This run uses the IHP SG13G2 PDK with a modified .lib file. The gates' delay, capacitance and power values were changed, so the results differ from those of the original IHP SG13G2. The other PDK files (.lef, .gds, wire RC) are unchanged.

`src/rtl/seq_mult_param.sv`:
```
// Parametrised sequential shift-add multiplier with start/busy/done handshake.
// Signed mode multiplies magnitudes and negates the product when the operand signs differ.
module seq_mult_param #(
  parameter int unsigned WIDTH     = 8,
  parameter bit          SIGNED_EN = 1'b1
) (
  input  logic               clk,
  input  logic               rst,
  input  logic               start,
  input  logic               signed_mode,
  input  logic [WIDTH-1:0]   multiplicand,
  input  logic [WIDTH-1:0]   multiplier,
  output logic               busy,
  output logic               done,
  output logic [2*WIDTH-1:0] product
);

  localparam int unsigned CntW = $clog2(WIDTH);
  localparam logic [CntW-1:0] CntLast = CntW'(WIDTH - 1);

  typedef enum logic [2:0] {StIdle, StLoad, StAdd, StShift, StDone} state_e;

  state_e             state_q, state_d;
  logic [WIDTH-1:0]   md_q, md_d;
  logic [WIDTH-1:0]   mr_q, mr_d;
  logic               sgn_q, sgn_d;
  logic               neg_q, neg_d;
  logic [2*WIDTH:0]   acc_q, acc_d;
  logic [CntW-1:0]    cnt_q, cnt_d;
  logic [2*WIDTH-1:0] product_q, product_d;

  logic [WIDTH-1:0]   md_mag, mr_mag;
  logic [2*WIDTH:0]   acc_shr;
  logic [CntW-1:0]    cnt_inc;

  // In LOAD, md_q/mr_q still hold the raw captured operands.
  assign md_mag  = (sgn_q && md_q[WIDTH-1]) ? -md_q : md_q;
  assign mr_mag  = (sgn_q && mr_q[WIDTH-1]) ? -mr_q : mr_q;
  assign acc_shr = acc_q >> 1;
  assign cnt_inc = cnt_q + 1'b1;

  always_comb begin
    state_d   = state_q;
    md_d      = md_q;
    mr_d      = mr_q;
    sgn_d     = sgn_q;
    neg_d     = neg_q;
    acc_d     = acc_q;
    cnt_d     = cnt_q;
    product_d = product_q;
    unique case (state_q)
      StIdle: begin
        if (start) begin
          md_d    = multiplicand;
          mr_d    = multiplier;
          sgn_d   = signed_mode & SIGNED_EN;
          state_d = StLoad;
        end
      end
      StLoad: begin
        md_d    = md_mag;
        mr_d    = mr_mag;
        neg_d   = sgn_q & (md_q[WIDTH-1] ^ mr_q[WIDTH-1]);
        acc_d   = '0;
        cnt_d   = '0;
        state_d = mr_mag[0] ? StAdd : StShift;
      end
      StAdd: begin
        acc_d[2*WIDTH:WIDTH] = acc_q[2*WIDTH:WIDTH] + {1'b0, md_q};
        state_d              = StShift;
      end
      StShift: begin
        acc_d = acc_shr;
        if (cnt_q == CntLast) begin
          // Product is registered on entry to DONE so it is valid alongside done.
          product_d = neg_q ? -acc_shr[2*WIDTH-1:0] : acc_shr[2*WIDTH-1:0];
          state_d   = StDone;
        end else begin
          cnt_d   = cnt_inc;
          state_d = mr_q[cnt_inc] ? StAdd : StShift;
        end
      end
      StDone: begin
        state_d = StIdle;
      end
      default: begin
        state_d = StIdle;
      end
    endcase
  end

  always_ff @(posedge clk) begin
    if (rst) begin
      state_q   <= StIdle;
      md_q      <= '0;
      mr_q      <= '0;
      sgn_q     <= 1'b0;
      neg_q     <= 1'b0;
      acc_q     <= '0;
      cnt_q     <= '0;
      product_q <= '0;
    end else begin
      state_q   <= state_d;
      md_q      <= md_d;
      mr_q      <= mr_d;
      sgn_q     <= sgn_d;
      neg_q     <= neg_d;
      acc_q     <= acc_d;
      cnt_q     <= cnt_d;
      product_q <= product_d;
    end
  end

  assign busy    = (state_q != StIdle);
  assign done    = (state_q == StDone);
  assign product = product_q;

endmodule

```
`config.mk`:
```
export PLATFORM = ihp-sg13g2
export DESIGN_NAME = seq_mult_param
export DESIGN_NICKNAME = d
export VERILOG_FILES = /design/src/rtl/seq_mult_param.sv
export SDC_FILE = /design/constraint.sdc
export NUM_CORES = 1
export LEC_CHECK = 0
export BUFFER_PORTS_ARGS = -buffer_cell sg13g2_buf_1
export CELL_PAD_IN_SITES_DETAIL_PLACEMENT = 1
export CELL_PAD_IN_SITES_GLOBAL_PLACEMENT = 1
export CORE_ASPECT_RATIO = 0.6
export CORE_MARGIN = 35
export CORE_UTILIZATION = 42
export DETAILED_ROUTE_END_ITERATION = 10
export GPL_ROUTABILITY_DRIVEN = 0
export GPL_TIMING_DRIVEN = 1
export LIB_FILES = /design/modified/sg13g2_stdcell_typ_1p20V_25C.lib
export PLACE_DENSITY_LB_ADDON = 0.3
export SLEW_MARGIN = 5
export SYNTH_ARGS = -nofsm -noshare
export SYNTH_HDL_FRONTEND = slang
export SYNTH_SLANG_ARGS = --single-unit
```
`constraint.sdc`:
```
create_clock -name clk -period 1 [get_ports clk]
set_clock_uncertainty 0.1 [all_clocks]
set_input_delay 0.1 -clock clk [delete_from_list [all_inputs] [get_ports clk]]
set_output_delay 0.1 -clock clk [all_outputs]
set_load 0.05 [all_outputs]
```
`ihp-sg13g2_excerpts/config.mk`:
```
# Some lines of ihp-sg13g2/config.mk
# The design's config.mk overrides what is set with ?=.
export DONT_USE_CELLS += \
sg13g2_lgcp_1 \
sg13g2_sighold \
sg13g2_slgcp_1 \
sg13g2_dfrbp_2
export IO_PLACER_V ?= Metal2
export IO_PLACER_H ?= Metal3
export CORE_MARGIN ?= 17.5
export PLACE_DENSITY ?= 0.65
export MIN_ROUTING_LAYER    ?= Metal2
export MAX_ROUTING_LAYER    ?= Metal5
```
`ihp-sg13g2_excerpts/tech.lef`:
```
# Some lines of ihp-sg13g2/lef/sg13g2_tech.lef
LAYER Metal2
  TYPE ROUTING ;
  DIRECTION VERTICAL ;
  PITCH 0.48 ;
  WIDTH 0.20 ;
END Metal2
LAYER Metal3
  TYPE ROUTING ;
  DIRECTION HORIZONTAL ;
  PITCH 0.42 ;
  WIDTH 0.20 ;
END Metal3
LAYER Metal4
  TYPE ROUTING ;
  DIRECTION VERTICAL ;
  PITCH 0.48 ;
  WIDTH 0.20 ;
END Metal4
LAYER Metal5
  TYPE ROUTING ;
  DIRECTION HORIZONTAL ;
  PITCH 0.42 ;
  WIDTH 0.20 ;
END Metal5
# Some lines of ihp-sg13g2/lef/sg13g2_stdcell.lef
SITE CoreSite
  CLASS CORE ;
  SIZE 0.48 BY 3.78 ;
END CoreSite
```
`ihp-sg13g2_excerpts/setRC.tcl`:
```
# Some lines of ihp-sg13g2/setRC.tcl
# Resistance in kohm and capacitance in pF, per um of wire. Final timing uses extracted values instead.
set_layer_rc -layer Metal2 -resistance 2.53519E-03 -capacitance 1.69121E-04
set_layer_rc -layer Metal3 -resistance 1.54329E-03 -capacitance 1.82832E-04
set_layer_rc -layer Metal4 -resistance 6.31424E-04 -capacitance 1.66454E-04
set_layer_rc -layer Metal5 -resistance 6.84051E-04 -capacitance 8.57431E-05
set_wire_rc -signal -resistance 2.07259E-03 -capacitance 1.73072E-04
set_wire_rc -clock -resistance 2.48603E-03 -capacitance 1.44812E-04
```
`ihp-sg13g2_excerpts/modified/cells.lib`:
```
/* modified .lib (not the original values) */
/* An excerpt, not the whole library; the values are the modified ones that the flow read. It holds,
   for a selection of cell families, the type with the most total area after synthesis of run 1.
   Some cells of the worst setup path after synthesis of run 1 are included. Some of that path's
   arcs have their delay table, with only the index points near the path's slews and loads. Where
   several tables fit an arc's edges, the slowest sets its delay; tables that set no delay on this
   path are left out. Further tables are examples, with their first few index points only. Other
   cells, attributes and tables are omitted. */
/* /design/modified/sg13g2_stdcell_typ_1p20V_25C.lib (modified) */
library (sg13g2_stdcell_typ_1p20V_25C) {
  delay_model : table_lookup;
  capacitive_load_unit (1,pf);
  leakage_power_unit : "1pW";
  time_unit : "1ns";
  voltage_unit : "1V";
  nom_voltage : 1.2;
  power_lut_template (POWER_7x7ds1) {
    variable_1 : input_transition_time;
    variable_2 : total_output_net_capacitance;
  }
  lu_table_template (TIMING_DELAY_7x7ds1) {
    variable_1 : input_net_transition;
    variable_2 : total_output_net_capacitance;
  }
  power_lut_template (passive_POWER_7x1ds1) {
    variable_1 : input_transition_time;
  }
  cell (sg13g2_a21oi_1) {
    area : 9.072;
    cell_leakage_power : 182.018;
    pin (Y) {
      direction : "output";
      function : "!((A1*A2)+B1)";
      timing () {
        related_pin : "A1";
        timing_sense : negative_unate;
        timing_type : combinational;
        cell_rise (TIMING_DELAY_7x7ds1) {
          index_1 ("0.0186, 0.0966");
          index_2 ("0.001, 0.0234, 0.039");
          values ( \
            "0.0356518, 0.135814, 0.204239", \
            "0.0552123, 0.160483, 0.22923" \
          );
        }
      }
    }
    pin (A1) {
      direction : "input";
      capacitance : 0.00328517;
    }
    pin (A2) {
      direction : "input";
      capacitance : 0.00332394;
    }
    pin (B1) {
      direction : "input";
      capacitance : 0.00313734;
    }
  }
  cell (sg13g2_and2_1) {
    area : 9.072;
    cell_leakage_power : 301.366;
    pin (X) {
      direction : "output";
      function : "(A*B)";
      timing () {
        related_pin : "A";
        timing_sense : positive_unate;
        timing_type : combinational;
        cell_rise (TIMING_DELAY_7x7ds1) {
          index_1 ("0.0186, 0.0966, 0.174");
          index_2 ("0.001, 0.0234");
          values ( \
            "0.0384525, 0.0783476", \
            "0.0571226, 0.0975821", \
            "0.0693744, 0.110313" \
          );
        }
      }
    }
    pin (A) {
      direction : "input";
      capacitance : 0.00190692;
    }
    pin (B) {
      direction : "input";
      capacitance : 0.00190209;
    }
  }
  cell (sg13g2_buf_1) {
    area : 7.2576;
    cell_leakage_power : 212.912;
    pin (X) {
      direction : "output";
      function : "A";
      timing () {
        related_pin : "A";
        timing_sense : positive_unate;
        timing_type : combinational;
        cell_rise (TIMING_DELAY_7x7ds1) {
          index_1 ("0.0186, 0.0966");
          index_2 ("0.001, 0.0234, 0.039");
          values ( \
            "0.0337966, 0.0784142, 0.108046", \
            "0.0564225, 0.101475, 0.131155" \
          );
        }
      }
    }
    pin (A) {
      direction : "input";
      capacitance : 0.00212759;
    }
  }
  cell (sg13g2_dfrbpq_1) {
    area : 48.9888;
    cell_leakage_power : 735.143;
    pin (Q) {
      direction : "output";
      function : "IQ";
      timing () {
        related_pin : "CLK";
        timing_sense : non_unate;
        timing_type : rising_edge;
        cell_fall (TIMING_DELAY_7x7ds1) {
          index_1 ("0.0186, 0.0966");
          index_2 ("0.001, 0.0234");
          values ( \
            "0.166628, 0.225847", \
            "0.207246, 0.266601" \
          );
        }
      }
    }
    pin (CLK) {
      direction : "input";
      capacitance : 0.00204956;
      internal_power () {
        rise_power (passive_POWER_7x1ds1) {
          index_1 ("0.0186, 0.0966, 0.174");
          values ( \
            "0.0122619, 0.0118332, 0.0118625" \
          );
        }
      }
    }
    pin (D) {
      direction : "input";
      capacitance : 0.00105052;
    }
    pin (RESET_B) {
      direction : "input";
      capacitance : 0.00376413;
    }
    ff (IQ,IQN) {
      clear : "RESET_B'";
      clocked_on : "CLK";
      next_state : "D";
    }
  }
  cell (sg13g2_inv_1) {
    area : 5.4432;
    cell_leakage_power : 122.226;
    pin (Y) {
      direction : "output";
      function : "!(A)";
      timing () {
        related_pin : "A";
        timing_sense : negative_unate;
        timing_type : combinational;
        cell_rise (TIMING_DELAY_7x7ds1) {
          index_1 ("0.0186, 0.0966");
          index_2 ("0.001, 0.0234, 0.039");
          values ( \
            "0.0143953, 0.0594278, 0.0896959", \
            "0.0278834, 0.0891653, 0.120639" \
          );
        }
      }
    }
    pin (A) {
      direction : "input";
      capacitance : 0.0030395;
    }
  }
  cell (sg13g2_mux2_1) {
    area : 18.144;
    cell_leakage_power : 527.165;
    pin (X) {
      direction : "output";
      function : "(!S*A0)+(S*A1)";
      timing () {
        related_pin : "A0";
        timing_sense : positive_unate;
        timing_type : combinational;
        cell_rise (TIMING_DELAY_7x7ds1) {
          index_1 ("0.0186, 0.0966");
          index_2 ("0.001, 0.0234");
          values ( \
            "0.0466575, 0.0883638", \
            "0.0676308, 0.109534" \
          );
        }
      }
    }
    pin (A0) {
      direction : "input";
      capacitance : 0.00275274;
    }
    pin (A1) {
      direction : "input";
      capacitance : 0.00285576;
    }
    pin (S) {
      direction : "input";
      capacitance : 0.00499981;
    }
  }
  cell (sg13g2_nand2_1) {
    area : 7.2576;
    cell_leakage_power : 156.804;
    pin (Y) {
      direction : "output";
      function : "!(A*B)";
    }
    pin (A) {
      direction : "input";
      capacitance : 0.00291479;
    }
    pin (B) {
      direction : "input";
      capacitance : 0.0030079;
    }
  }
  cell (sg13g2_nand4_1) {
    area : 10.8864;
    pin (Y) {
      direction : "output";
      function : "!(A*B*C*D)";
      timing () {
        related_pin : "B";
        timing_sense : negative_unate;
        timing_type : combinational;
        cell_fall (TIMING_DELAY_7x7ds1) {
          index_1 ("0.0186, 0.0966");
          index_2 ("0.001, 0.0234");
          values ( \
            "0.0569786, 0.199358", \
            "0.0776836, 0.22498" \
          );
        }
      }
    }
    pin (A) {
      direction : "input";
      capacitance : 0.00289974;
    }
    pin (B) {
      direction : "input";
      capacitance : 0.00304044;
    }
    pin (C) {
      direction : "input";
      capacitance : 0.00305936;
    }
    pin (D) {
      direction : "input";
      capacitance : 0.00302933;
    }
  }
  cell (sg13g2_nor2_1) {
    area : 7.2576;
    cell_leakage_power : 103.654;
    pin (Y) {
      direction : "output";
      function : "!(A+B)";
      internal_power () {
        related_pin : "B";
        rise_power (POWER_7x7ds1) {
          index_1 ("0.0186, 0.0966");
          index_2 ("0.001, 0.0234");
          values ( \
            "0.00193233, 0.00229375", \
            "0.00186016, 0.00207464" \
          );
        }
      }
    }
    pin (A) {
      direction : "input";
      capacitance : 0.00237173;
    }
    pin (B) {
      direction : "input";
      capacitance : 0.00227687;
    }
  }
  cell (sg13g2_nor3_2) {
    area : 16.3296;
    pin (Y) {
      direction : "output";
      function : "!(A+B+C)";
      timing () {
        related_pin : "C";
        timing_sense : negative_unate;
        timing_type : combinational;
        cell_rise (TIMING_DELAY_7x7ds1) {
          index_1 ("0.0186, 0.0966");
          index_2 ("0.001, 0.0468");
          values ( \
            "0.0328715, 0.180003", \
            "0.0493645, 0.200816" \
          );
        }
      }
    }
    pin (A) {
      direction : "input";
      capacitance : 0.00449256;
    }
    pin (B) {
      direction : "input";
      capacitance : 0.0044864;
    }
    pin (C) {
      direction : "input";
      capacitance : 0.00434604;
    }
  }
  cell (sg13g2_o21ai_1) {
    area : 9.072;
    cell_leakage_power : 231.751;
    pin (Y) {
      direction : "output";
      function : "!((A1+A2)*B1)";
      timing () {
        related_pin : "A1";
        timing_sense : negative_unate;
        timing_type : combinational;
        cell_rise (TIMING_DELAY_7x7ds1) {
          index_1 ("0.0186, 0.0966");
          index_2 ("0.001, 0.0234, 0.039");
          values ( \
            "0.070852, 0.237045, 0.350843", \
            "0.101069, 0.271394, 0.385492" \
          );
        }
      }
      internal_power () {
        related_pin : "B1";
        rise_power (POWER_7x7ds1) {
          index_1 ("0.0186, 0.0966");
          index_2 ("0.001, 0.0234");
          values ( \
            "0.00191602, 0.00249704", \
            "0.0017425, 0.00223001" \
          );
        }
      }
    }
    pin (A1) {
      direction : "input";
      capacitance : 0.00249495;
    }
    pin (A2) {
      direction : "input";
      capacitance : 0.00247204;
    }
    pin (B1) {
      direction : "input";
      capacitance : 0.00237513;
    }
  }
  cell (sg13g2_or2_1) {
    area : 9.072;
    cell_leakage_power : 195.321;
    pin (X) {
      direction : "output";
      function : "(A+B)";
    }
    pin (A) {
      direction : "input";
      capacitance : 0.00274031;
    }
    pin (B) {
      direction : "input";
      capacitance : 0.0025498;
    }
  }
  cell (sg13g2_or3_2) {
    area : 14.5152;
    pin (X) {
      direction : "output";
      function : "(A+B+C)";
      timing () {
        related_pin : "C";
        timing_sense : positive_unate;
        timing_type : combinational;
        cell_fall (TIMING_DELAY_7x7ds1) {
          index_1 ("0.0966, 0.174, 0.3294");
          index_2 ("0.001, 0.0468, 0.078");
          values ( \
            "0.127387, 0.192846, 0.222634", \
            "0.146961, 0.213041, 0.242623", \
            "0.178568, 0.246468, 0.276291" \
          );
        }
      }
    }
    pin (A) {
      direction : "input";
      capacitance : 0.00287012;
    }
    pin (B) {
      direction : "input";
      capacitance : 0.00279891;
    }
    pin (C) {
      direction : "input";
      capacitance : 0.00266035;
    }
  }
  cell (sg13g2_tiehi) {
    area : 7.2576;
    cell_leakage_power : 64.4534;
    pin (L_HI) {
      direction : "output";
      function : "1";
    }
  }
  cell (sg13g2_xnor2_1) {
    area : 14.5152;
    cell_leakage_power : 354.476;
    pin (Y) {
      direction : "output";
      function : "!(A^B)";
      timing () {
        related_pin : "B";
        timing_sense : positive_unate;
        timing_type : combinational;
        when : "A";
        cell_rise (TIMING_DELAY_7x7ds1) {
          index_1 ("0.0186, 0.0966");
          index_2 ("0.001, 0.0234, 0.039");
          values ( \
            "0.0449275, 0.0890314, 0.117285", \
            "0.0662185, 0.111317, 0.139833" \
          );
        }
      }
    }
    pin (A) {
      direction : "input";
      capacitance : 0.00444121;
    }
    pin (B) {
      direction : "input";
      capacitance : 0.00401976;
    }
  }
}
```
Results with the modified .lib:
Use of the excerpt's cells after synthesis of run 1
Instances and area: dfrbpq_1 (number 56, total area 2743.4 um^2); o21ai_1 (number 45, total area 408.2 um^2); nor2_1 (number 55, total area 399.2 um^2); xnor2_1 (number 23, total area 333.8 um^2); a21oi_1 (number 36, total area 326.6 um^2); nand2_1 (number 45, total area 326.6 um^2); buf_1 (number 32, total area 232.2 um^2); inv_1 (number 17, total area 92.5 um^2); or2_1 (number 8, total area 72.6 um^2); nor3_2 (number 4, total area 65.3 um^2); and2_1 (number 6, total area 54.4 um^2); mux2_1 (number 3, total area 54.4 um^2); nand4_1 (number 4, total area 43.5 um^2); or3_2 (number 1, total area 14.5 um^2); tiehi (number 1, total area 7.3 um^2); other types (18) (number 134, total area 1506.7 um^2); all cells (number 470, total area 6681.4 um^2).

Worst setup path after synthesis of run 1, arc by arc
No wires, ideal clock.

Kind: reg-to-reg. Launch clock arrival: 0.0000 ns.

Arcs: dfrbpq_1 (timing arc CLK->Q, edges rise->fall, input transition 0.0000 ns, fanout 5, load 0.0171 pF, cell delay 0.1996 ns); nor3_2 (timing arc A->Y, edges fall->rise, input transition 0.0656 ns, fanout 5, load 0.0150 pF, cell delay 0.1052 ns); nand4_1 (timing arc B->Y, edges rise->fall, input transition 0.0948 ns, fanout 4, load 0.0102 pF, cell delay 0.1377 ns); or3_2 (timing arc C->X, edges fall->fall, input transition 0.1212 ns, fanout 4, load 0.0099 pF, cell delay 0.1463 ns); o21ai_1 (timing arc A1->Y, edges fall->rise, input transition 0.0378 ns, fanout 1, load 0.0040 pF, cell delay 0.1010 ns); xnor2_1 (timing arc B->Y, edges rise->rise, input transition 0.0825 ns, fanout 1, load 0.0023 pF, cell delay 0.0650 ns); nor2_1 (timing arc B->Y, edges rise->fall, input transition 0.0398 ns, fanout 1, load 0.0042 pF, cell delay 0.0256 ns); nor3_2 (timing arc C->Y, edges fall->rise, input transition 0.0176 ns, fanout 1, load 0.0010 pF, cell delay 0.0328 ns).

Data arrival time: 0.8132 ns. Data required time: 0.7706 ns. Path slack: -0.0427 ns.

Results with the modified .lib:
==> flow_metrics.py, run 1 <==
metrics = {
    "run_status": {
        "status": "finished, violations left",
        "violations": "setup timing",
    },
    "timing": {
        "fin_crit_ps": 1066,
        "drv_fanout": 0,
        "worst_pin_slew_ps": 165.9,
        "fmax_mhz": 938.3,
        "rsz0062_at_grt": "yes",
        "fin_ws_ps": -65.71,
        "timing.final.max_slew_violations": 0,
        "fin_crit_sh_pct": 106.6,
        "hold_viol": 0,
        "setup_tns_ps": -443.8,
        "timing.hold.ws_ps": 21.95,
        "setup_viol": 12,
        "max-slew-margin-rel_pct": 93.38,
    },
    "global_routing": {
        "track_usage_pct": 5.468,
        "grt_overflow": 0,
        "antenna_found_initial": 0,
        "grt_pass1_wl_um": 25360,
        "grt_max_degree": 9,
        "grt_pass1_vias": 3860,
    },
    "clock_tree": {
        "cts_made_buffers": 9,
        "clock-sinks": 56,
        "clk_pin_slew_worst_paths_ps": 20,
        "root_buffer": "buf_8",
        "cts_tree": "done",
        "htree_levels": 3,
        "clock_latency_ps": 120,
        "clk_path_buf_depth": 2,
    },
    "power_and_ir_drop": {
        "peakVddDrop_mv": 14.95,
        "p_per_area_mw_per_mm2": 662.4,
        "p_total_mw": 5.517,
        "p_leak_nw": 513.0,
    },
    "floorplanning": {
        "core-area_mm2": 0.01538,
        "die_h_um": 167.7,
        "dieArea_mm2": 0.03905,
        "io_pins": 38,
        "rows": 25,
        "n_tap_cell": 0,
        "die_w_um": 232.8,
        "initial_core_util_pct": 43.46,
    },
    "routing": {
        "via_per_inst": 5.750,
        "dr.pass1.iters": 4,
        "via_count": 3755,
        "ant_nets": 0,
        "route.detailed.drc": 0,
        "finalWirelength_um": 16630,
        "drt_iter0_drc": 205,
        "routedWlPerCell_um": 25.46,
    },
    "worst_setup_path": {
        "path_buf_inv": 0,
        "critPathKind": "flop to flop",
        "worstPathArrival_ps": 940,
        "critPathMaxFanout": 6,
        "end_kind": "flop",
        "slowest_delay_ps": 220,
        "path_common_cell": "o21ai_1",
        "worstPathRequired_ps": 880,
        "path_cells": "a22oi_1, or2_1, o21ai_1, a21o_1, o21ai_1, xnor2_1, o21ai_1",
        "cp_top_family": "compound AO/OA/AOI/OAI gates",
        "crit_path_start_kind": "flop",
        "cp_slowest_cell": "dfrbpq_2",
    },
    "yosys": {
        "synth_cell_types": 33,
        "ys_dominant_reg_cell": "dfrbpq_1",
        "synthMuxAreaShare_pct": 0.8147,
        "synth_cells": 470,
        "ys_seq_area_share_pct": 41.06,
        "synth-seq-cells": 56,
        "synth-xor-area-share_pct": 6.083,
        "avgSynthCellArea_um2": 14.22,
        "synth-compound-area-share_pct": 17.17,
        "synth_comb_area_leader": "simple AND/OR/NAND/NOR gates",
        "netlist_area_mm2": 0.006682,
        "yosys.area_share.simple_pct": 25.61,
        "yosys_warnings": 1,
    },
    "cells_and_area": {
        "final_net_count": 668,
        "final_cell_count_no_fill": 653,
        "drive_above_1_share_pct": 12.56,
        "finalInstanceArea_mm2": 0.008328,
        "area_growth_pct": 24.63,
        "antenna_cells": 0,
        "nFillCells": 1121,
    },
    "worst_hold_path": {
        "min_path_type": "input pin to flop",
    },
    "placed_design": {
        "dpl_cell_area_mm2": 0.007689,
        "place_hpwl_um": 13270,
        "placed_cells_incl_taps": 617,
        "port_buffers": 37,
    },
    "flow_run": {
        "cap_violations": 0,
    },
}
-- logic make-up (layout without fill, tap and decap cells) --
group,after synthesis,in the layout
simple gates,198,198
compound gates,117,117
buf+inv,67,195
flops,56,56
xor+xnor,28,28
mux,3,3
other cells,1,56
-- what timing repair did --
action / in CTS / in global routing
hold buffers: 1 / 0
pin swaps: 14 / 29
hold endpoints to repair: 1 / 0
setup buffers: 9 / 13
endpoints found under the setup margin: 21 / 43
gates resized for setup: 12 / 36
-- sequential cells by signal, indices dropped and copies added (netlist names) --
name / count
md_q: 8
state_q: 3
cnt_q: 3
acc_q: 16
neg_q: 1
product: 16
mr_q: 8
sgn_q: 1
-- worst reg2reg max path, stage by stage (launching register included) --
cell and delay, ps:
dfrbpq_2 220, a22oi_1 70, or2_1 90, o21ai_1 130, a21o_1 90, o21ai_1 70
xnor2_1 70, o21ai_1 90
-- layer usage --
layer / vias to the layer above / wire length (µm) / GRT usage, %
Metal1: 1952 / - / -
Metal2: 1736 / 8921 / 13.22
Metal3: 67 / 7413 / 9.062
Metal4: 0 / 291 / 0
Metal5: - / 0 / 0
-- Yosys cell counts, types with 5 or more instances --
cell	number	area share [%]
xnor2_1	23	5.0
nor2_1	55	6.0
o21ai_1	45	6.1
dfrbpq_1	56	41
nor3_1	25	3.4
or2_1	8	1.1
inv_1	17	1.4
a21o_1	6	1.1
a22oi_1	27	4.4
and2_1	6	0.81
a21oi_1	36	4.9
nand2b_1	9	1.2
nor2b_1	6	0.81
buf_2	7	0.95
buf_8	7	2.5
nand3_1	18	2.4
buf_1	32	3.5
xor2_1	5	1.1
nand2_1	45	4.9
-- layout make-up --
| type | instances | area [µm²] | area share [%] |
|---|---|---|---|
| timing repair buffer | 162 | 1334 | 16.01 |
| tie | 56 | 406.4 | 4.880 |
| sequential | 56 | 2767 | 33.22 |
| inverter | 17 | 92.53 | 1.111 |
| multi-input combinational | 346 | 3466 | 41.61 |
| clock buffer | 16 | 263.1 | 3.159 |
-- final timing paths --
check                      from    endpoint  slack (ps)  cells after the start
setup / recovery       acc_q[9]   acc_q[13]         -70                      7
hold / removal    multiplier[0]     mr_q[0]          20                      3
setup reg to reg       acc_q[9]   acc_q[13]         -70                      7
hold reg to reg      product[9]  product[9]         180                      2
-- where the power goes --
group | internal, mW | total [mW] | switching (mW)
Clock | 0.714 | 1.22 | 0.503
Sequential | 3.50 | 3.56 | 0.0607
Combinational | 0.285 | 0.735 | 0.450
Total | 4.50 | 5.52 | 1.01
-- metrics by stage --
step           utilization (%)  worst slack (ps)
2_1_floorplan                -            -18.36
3_5_place_dp             50.01            -118.6
4_1_cts                  52.51            -60.97
5_1_grt                  54.16            -133.0
6_report                 54.16            -65.71
3_3_place_gp             50.01            -27.22
-- cells in the final DEF, fill, tap and decap left out, types with 6 or more instances in the layout --
cell type	Yosys	final
nor2_1	55	51
inv_1	17	17
xnor2_1	23	23
nor2_2	2	6
nor3_1	25	16
tiehi	1	56
o21ai_1	45	45
or2_1	8	8
nand2_1	45	42
nand3_1	18	18
buf_2	7	14
nor3_2	4	13
a21oi_2	0	6
buf_1	32	142
dfrbpq_2	0	13
buf_8	7	13
a22oi_1	27	27
buf_4	4	8
a21o_1	6	6
nand2b_1	9	8
dfrbpq_1	56	43
a21oi_1	36	30
Note: power is estimated with default switching activity, not from simulation.
==> run 2, diff against run 1 <==
==> constraint.sdc (replaced) <==
create_clock -name clk -period 1 [get_ports clk]
set_clock_uncertainty 0.1 [all_clocks]
set_input_delay 0.2 -clock clk [delete_from_list [all_inputs] [get_ports clk]]
set_output_delay 0.2 -clock clk [all_outputs]
set_load 0.05 [all_outputs]
Results with the modified .lib:
==> run 2 against run 1 <==
The run still ends with setup timing unresolved. Via count is 1.2% lower. Flip-flop and latch count unchanged. Maximum frequency is 3.7% lower. Combinational power down 0.8%. Critical path depth increased by 2. Design area grew 0.57%. Final cell count grew 0.15%. Sequential share of layout area is 0.12 points lower. Die area is the same. Largest cell class unchanged. Largest power group unchanged.
==> flow_metrics.py, run 2 (synthesis results as in run 1) <==
metrics = {
    "run_status": {
        "status": "finished, violations left",
        "violations": "setup timing",
    },
    "clock_tree": {
        "cts_made_buffers": 9,
        "htree_levels": 3,
        "clk_path_buf_depth": 2,
        "root_buffer": "buf_8",
        "clock-sinks": 56,
        "clk_pin_slew_worst_paths_ps": 20,
        "cts_tree": "done",
        "clock_latency_ps": 120,
    },
    "floorplanning": {
        "rows": 25,
        "die_w_um": 232.8,
        "io_pins": 38,
        "n_tap_cell": 0,
        "dieArea_mm2": 0.03905,
        "core-area_mm2": 0.01538,
        "die_h_um": 167.7,
        "initial_core_util_pct": 43.46,
    },
    "routing": {
        "ant_nets": 0,
        "wl_metal2_um": 8520,
        "route.detailed.drc": 0,
        "wl_metal3_um": 7466,
        "via_per_inst": 5.673,
        "dr.pass1.iters": 4,
        "routedWlPerCell_um": 24.93,
        "wl_metal4_um": 317,
        "via_count": 3710,
        "finalWirelength_um": 16300,
        "drt_iter0_drc": 187,
    },
    "cells_and_area": {
        "finalInstanceArea_mm2": 0.008375,
        "area_growth_pct": 25.33,
        "antenna_cells": 0,
        "mostFrequentLayoutCells": "buf_1, tiehi, nor2_1",
        "utilization_pct": 54.47,
        "layout_commonest_cell": "buf_1",
        "drive_above_1_share_pct": 15.29,
        "final_net_count": 669,
        "final_cell_count_no_fill": 654,
        "nFillCells": 1112,
    },
    "timing": {
        "worst_pin_slew_ps": 187.3,
        "max-slew-margin-rel_pct": 92.53,
        "fmax_mhz": 903.7,
        "timing.final.max_slew_violations": 0,
        "fin_ws_ps": -106.6,
        "rsz0062_at_grt": "yes",
        "fin_crit_ps": 1107,
        "drv_fanout": 0,
        "fin_crit_sh_pct": 110.7,
        "hold_viol": 0,
        "setup_tns_ps": -769.5,
        "setup_viol": 15,
    },
    "placed_design": {
        "place_hpwl_um": 12440,
        "placed_cells_incl_taps": 615,
        "dpl_cell_area_mm2": 0.007700,
        "port_buffers": 37,
    },
    "worst_setup_path": {
        "r2r_start": "acc_q[9]",
        "rr_endpoint": "product[14]",
        "critPathMaxFanout": 3,
        "reg2reg_slack_ps": -110,
        "rr_worst_depth": 9,
        "worstPathArrival_ps": 990,
        "end_kind": "flop",
        "crit_path_start_kind": "flop",
        "worstPathRequired_ps": 880,
        "critPathKind": "flop to flop",
    },
    "power_and_ir_drop": {
        "pwr-share-clk_pct": 22.3,
        "netSwitchingPower_mw": 1.013,
        "p_comb_share_pct": 13.2,
        "peakVddDrop_mv": 10.38,
        "p_per_area_mw_per_mm2": 659.6,
        "power.internal_mw": 4.510,
        "seqPwrFrac_pct": 64.5,
        "sw_frac_of_total_pct": 18.34,
        "p_leak_nw": 513.2,
    },
    "global_routing": {
        "grt_pass1_vias": 3884,
        "antenna_found_initial": 0,
        "track_usage_pct": 5.320,
        "grt_max_degree": 9,
        "grt_pass1_wl_um": 24930,
        "grt_overflow": 0,
    },
    "flow_run": {
        "cap_violations": 0,
    },
    "worst_hold_path": {
        "min_to": "mr_q[0]",
        "holdPathStages": 3,
        "min_path_type": "input pin to flop",
        "hold_start": "multiplier[0]",
    },
}
run 2: cell types whose count changed in the layout (fill, tap and decap cells not counted), sizes merged:
cell / delta
dlygate4sd3: -1
buf: +2
run 2: critical path, stage by stage, from the launching register on:
cell and delay [ps]:
dfrbpq_2 200, buf_2 60, buf_2 50, nor2_2 40
nand4_1 100, or3_2 140, o21ai_1 130, xnor2_1 80
nor2_2 30, nor3_2 40
run 2: cell type report:
class                      count  area, µm²  area share [%]
tie                           56      406.4           4.853
multi-input combinational    346       3458           41.29
clock buffer                  16      263.1           3.141
timing repair buffer         163       1383           16.51
sequential                    56       2772           33.10
inverter                      17      92.53           1.105
run 2: repair_timing:
action                                  CTS  global route
setup buffers                             5            23
pin swaps                                13            37
resized for setup                        14            49
endpoints found under the setup margin   16            34
hold buffers                              0             0
run 2: power groups by stage:
stage / Clock, mW / Sequential [mW] / Combinational [mW]
final: 1.23 / 3.56 / 0.729
after global routing: 1.34 / 3.57 / 0.811
after CTS: 1.25 / 3.56 / 0.657
after detailed placement: 0 / 3.58 / 0.645
after global placement: 0 / 3.57 / 0.611
after floorplan: 0 / 3.54 / 0.462
run 2: how the worst max path moves through the flow:
| stage | startpoint | to | slack (ps) | cells after the start |
|---|---|---|---|---|
| floorplan | acc_q[1] | product[14] | -20 | 7 |
| global placement | acc_q[9] | acc_q[12] | -30 | 8 |
| detailed placement | acc_q[9] | acc_q[16] | -150 | 7 |
| CTS | md_q[1] | acc_q[13] | -60 | 8 |
| global route | acc_q[9] | product[14] | -170 | 9 |
| finish | acc_q[9] | product[14] | -110 | 9 |
run 2: metrics by stage:
stage / hold slack, ps / power, mW / setup WS, ps
global placement: 174.0 / 4.182 / -33.07
CTS: 110.5 / 5.467 / -63.92
finish: 122.5 / 5.524 / -106.6
detailed placement: 177.2 / 4.221 / -145.8
global route: 117.0 / 5.716 / -174.2
floorplan: 166.0 / 4.000 / -18.36
run 2: metal layers:
layer / vias to the layer above / global-route usage, % / part of all wire (%)
Metal5: - / 0 / 0
Metal4: 0 / 0.07617 / 1.9
Metal3: 64 / 9.122 / 46
Metal1: 1949 / - / -
Metal2: 1697 / 12.40 / 52
==> run 3, diff against run 2 <==
--- a/config.mk
+++ b/config.mk
@@ -8,8 +8,8 @@
 export BUFFER_PORTS_ARGS = -buffer_cell sg13g2_buf_1
 export CELL_PAD_IN_SITES_DETAIL_PLACEMENT = 1
-export CELL_PAD_IN_SITES_GLOBAL_PLACEMENT = 1
+export CELL_PAD_IN_SITES_GLOBAL_PLACEMENT = 2
 export CORE_ASPECT_RATIO = 0.6
 export CORE_MARGIN = 35
-export CORE_UTILIZATION = 42
+export CORE_UTILIZATION = 35
 export DETAILED_ROUTE_END_ITERATION = 10
 export GPL_ROUTABILITY_DRIVEN = 0
==> constraint.sdc (replaced) <==
create_clock -name clk -period 1 [get_ports clk]
set_clock_uncertainty 0.1 [all_clocks]
set_input_delay 0.2 -clock clk [delete_from_list [all_inputs] [get_ports clk]]
set_output_delay 0.2 -clock clk [all_outputs]
set_load 0.1 [all_outputs]
Results with the modified .lib:
==> run 3 against run 2 <==
The flow still finishes with violations (setup timing). Count of clock-buffer cells in the layout did not move. Critical path depth up 1. Via count shrank 1.5%. First-iteration DRC count is 42% lower. Flip-flop and latch count stayed put. Combinational power shrank 0.5%. Final cell count increased by 0.61%. Setup slack improved by 1.3 ps. Critical path type unchanged. Power shrank 0.14%. Global-route usage decreased by 0.42 points. Register-to-register slack is essentially flat.
==> flow_metrics.py, run 3 (synthesis results as in run 1) <==
metrics = {
    "routing": {
        "ant_nets": 0,
        "via_per_inst": 5.553,
        "routedWlPerCell_um": 24.66,
        "via_count": 3654,
        "route.detailed.drc": 0,
        "dr.pass1.iters": 4,
        "finalWirelength_um": 16220,
        "drt_iter0_drc": 108,
    },
    "floorplanning": {
        "core-area_mm2": 0.01817,
        "dieArea_mm2": 0.04397,
        "die_h_um": 177.0,
        "n_tap_cell": 0,
        "die_w_um": 248.4,
        "io_pins": 38,
        "initial_core_util_pct": 36.77,
        "rows": 27,
    },
    "placed_design": {
        "port_buffers": 37,
        "place_hpwl_um": 13030,
        "post-place-ws_ps": -123.4,
    },
    "cells_and_area": {
        "nFillCells": 1358,
        "drive_above_1_share_pct": 16.41,
        "area_growth_pct": 25.47,
        "layout_commonest_cell": "buf_1",
        "final_net_count": 673,
        "multi_input_area_mm2": 0.003458,
        "utilization_pct": 46.13,
        "seqCellArea_mm2": 0.002765,
        "mostFrequentLayoutCells": "buf_1, tiehi, nor2_1",
        "antenna_cells": 0,
    },
    "run_status": {
        "violations": "setup timing",
        "status": "finished, violations left",
    },
    "worst_setup_path": {
        "slowest_delay_ps": 220,
        "crit_path_start_kind": "flop",
        "worstPathArrival_ps": 990,
        "rr_worst_depth": 10,
        "path_depth": 10,
        "critPathMaxFanout": 6,
        "end_kind": "flop",
        "path_cells": "buf_1, or2_1, nand2_2, o21ai_1, buf_1, a221oi_1, nor2_2, buf_8, nand4_1, nand4_1",
        "critPathKind": "flop to flop",
        "path_buf_inv": 3,
        "cp_slowest_cell": "dfrbpq_2",
        "cp_top_family": "simple AND/OR/NAND/NOR gates",
        "worstPathRequired_ps": 880,
    },
    "clock_tree": {
        "clock-sinks": 56,
        "ctsHoldBuffers": 0,
        "htree_levels": 3,
        "cts_tree": "done",
        "clock_latency_ps": 110,
        "cts_made_buffers": 9,
        "root_buffer": "buf_8",
        "clk_pin_slew_worst_paths_ps": 20,
        "clk_path_buf_depth": 2,
    },
    "global_routing": {
        "track_usage_pct": 4.899,
        "antenna_found_initial": 0,
        "grt_pass1_vias": 3982,
        "grt_overflow": 0,
        "grt_max_degree": 9,
        "grt_pass1_wl_um": 25320,
    },
    "power_and_ir_drop": {
        "p_per_area_mw_per_mm2": 658.0,
        "p_leak_nw": 705.5,
        "power.internal_mw": 4.501,
        "pwr-share-clk_pct": 22.2,
        "sw_frac_of_total_pct": 18.40,
        "p_comb_share_pct": 13.1,
        "seqPwrFrac_pct": 64.7,
        "peakVddDrop_mv": 7.097,
        "netSwitchingPower_mw": 1.015,
    },
    "timing": {
        "fin_crit_sh_pct": 110.5,
        "worst_pin_slew_ps": 165.1,
        "fmax_mhz": 904.7,
        "setup_tns_ps": -526.4,
        "rsz0062_at_grt": "yes",
        "max-slew-margin-rel_pct": 93.41,
        "fin_crit_ps": 1105,
        "fin_ws_ps": -105.4,
        "hold_viol": 0,
        "drv_fanout": 0,
        "timing.final.max_slew_violations": 0,
        "setup_viol": 10,
    },
    "flow_run": {
        "cap_violations": 0,
    },
    "worst_hold_path": {
        "holdPathStages": 3,
        "min_path_type": "input pin to flop",
    },
}
## run 3: cell types whose count changed in the layout (fill, tap and decap cells not counted), moves of 2 or more
| cell | change |
|---|---|
| buf_2 | +13 |
| buf_1 | -5 |
| dfrbpq_1 | +4 |
| dfrbpq_2 | -4 |
| buf_4 | -3 |
| a21oi_1 | -2 |
| a21oi_2 | +2 |
| nor3_1 | -2 |
| nor3_2 | +2 |
| nor4_1 | +2 |
| nor4_2 | -2 |
## run 3: final timing paths
path	end	slack (ps)	start
setup / recovery	acc_q[15]	-110	md_q[2]
hold / removal	sgn_q	120	signed_mode
setup reg to reg	acc_q[15]	-110	md_q[2]
hold reg to reg	product[8]	180	product[8]
## run 3: layer usage
metal   track usage [%]  routed length, µm  share of wire (%)  vias to the layer above
Metal1                -                  -                  -                     1956
Metal2            11.26               8349                 51                     1655
Metal3            8.592               7712                 48                       43
Metal4                0                161               0.99                        0
Metal5                0                  0                  0                        -
## run 3: final cells by class
type / count / share of cell area (%)
Tie cell: 56 / 4.847
Multi-Input combinational cell: 346 / 41.25
Timing Repair Buffer: 167 / 16.66
Inverter: 17 / 1.125
Sequential cell: 56 / 32.98
Clock buffer: 16 / 3.138
## run 3: power groups by stage
stage               clock (mW)  sequential, mW  combinational [mW]
floorplan                    0            3.54               0.472
global placement             0            3.58               0.646
detailed placement           0            3.58               0.674
CTS                       1.27            3.56               0.690
global route              1.36            3.58               0.805
finish                    1.22            3.57               0.725
## run 3: per-stage QoR
stage          hold slack (ps)  power [mW]  instances  cell area (µm²)
3_3_place_gp             176.2       4.224        624             7802
5_1_grt                  111.8       5.744        658             8384
6_report                 118.2       5.516        658             8384
2_1_floorplan            166.0       4.010        525             7089
3_5_place_dp             178.3       4.256        624             7802
4_1_cts                  105.9       5.523        651             8197
## run 3: timing repair
item                                    in CTS  in global routing
gates cloned                                 0                  0
setup buffers                               13                 10
endpoints found under the setup margin      32                 39
gates resized for setup                     14                 34
pin swaps                                   16                 26
## run 3: worst min-delay path, cell delays in order
cell and delay [ps]:
buf_1 40, nand2_1 20, a21oi_1 40
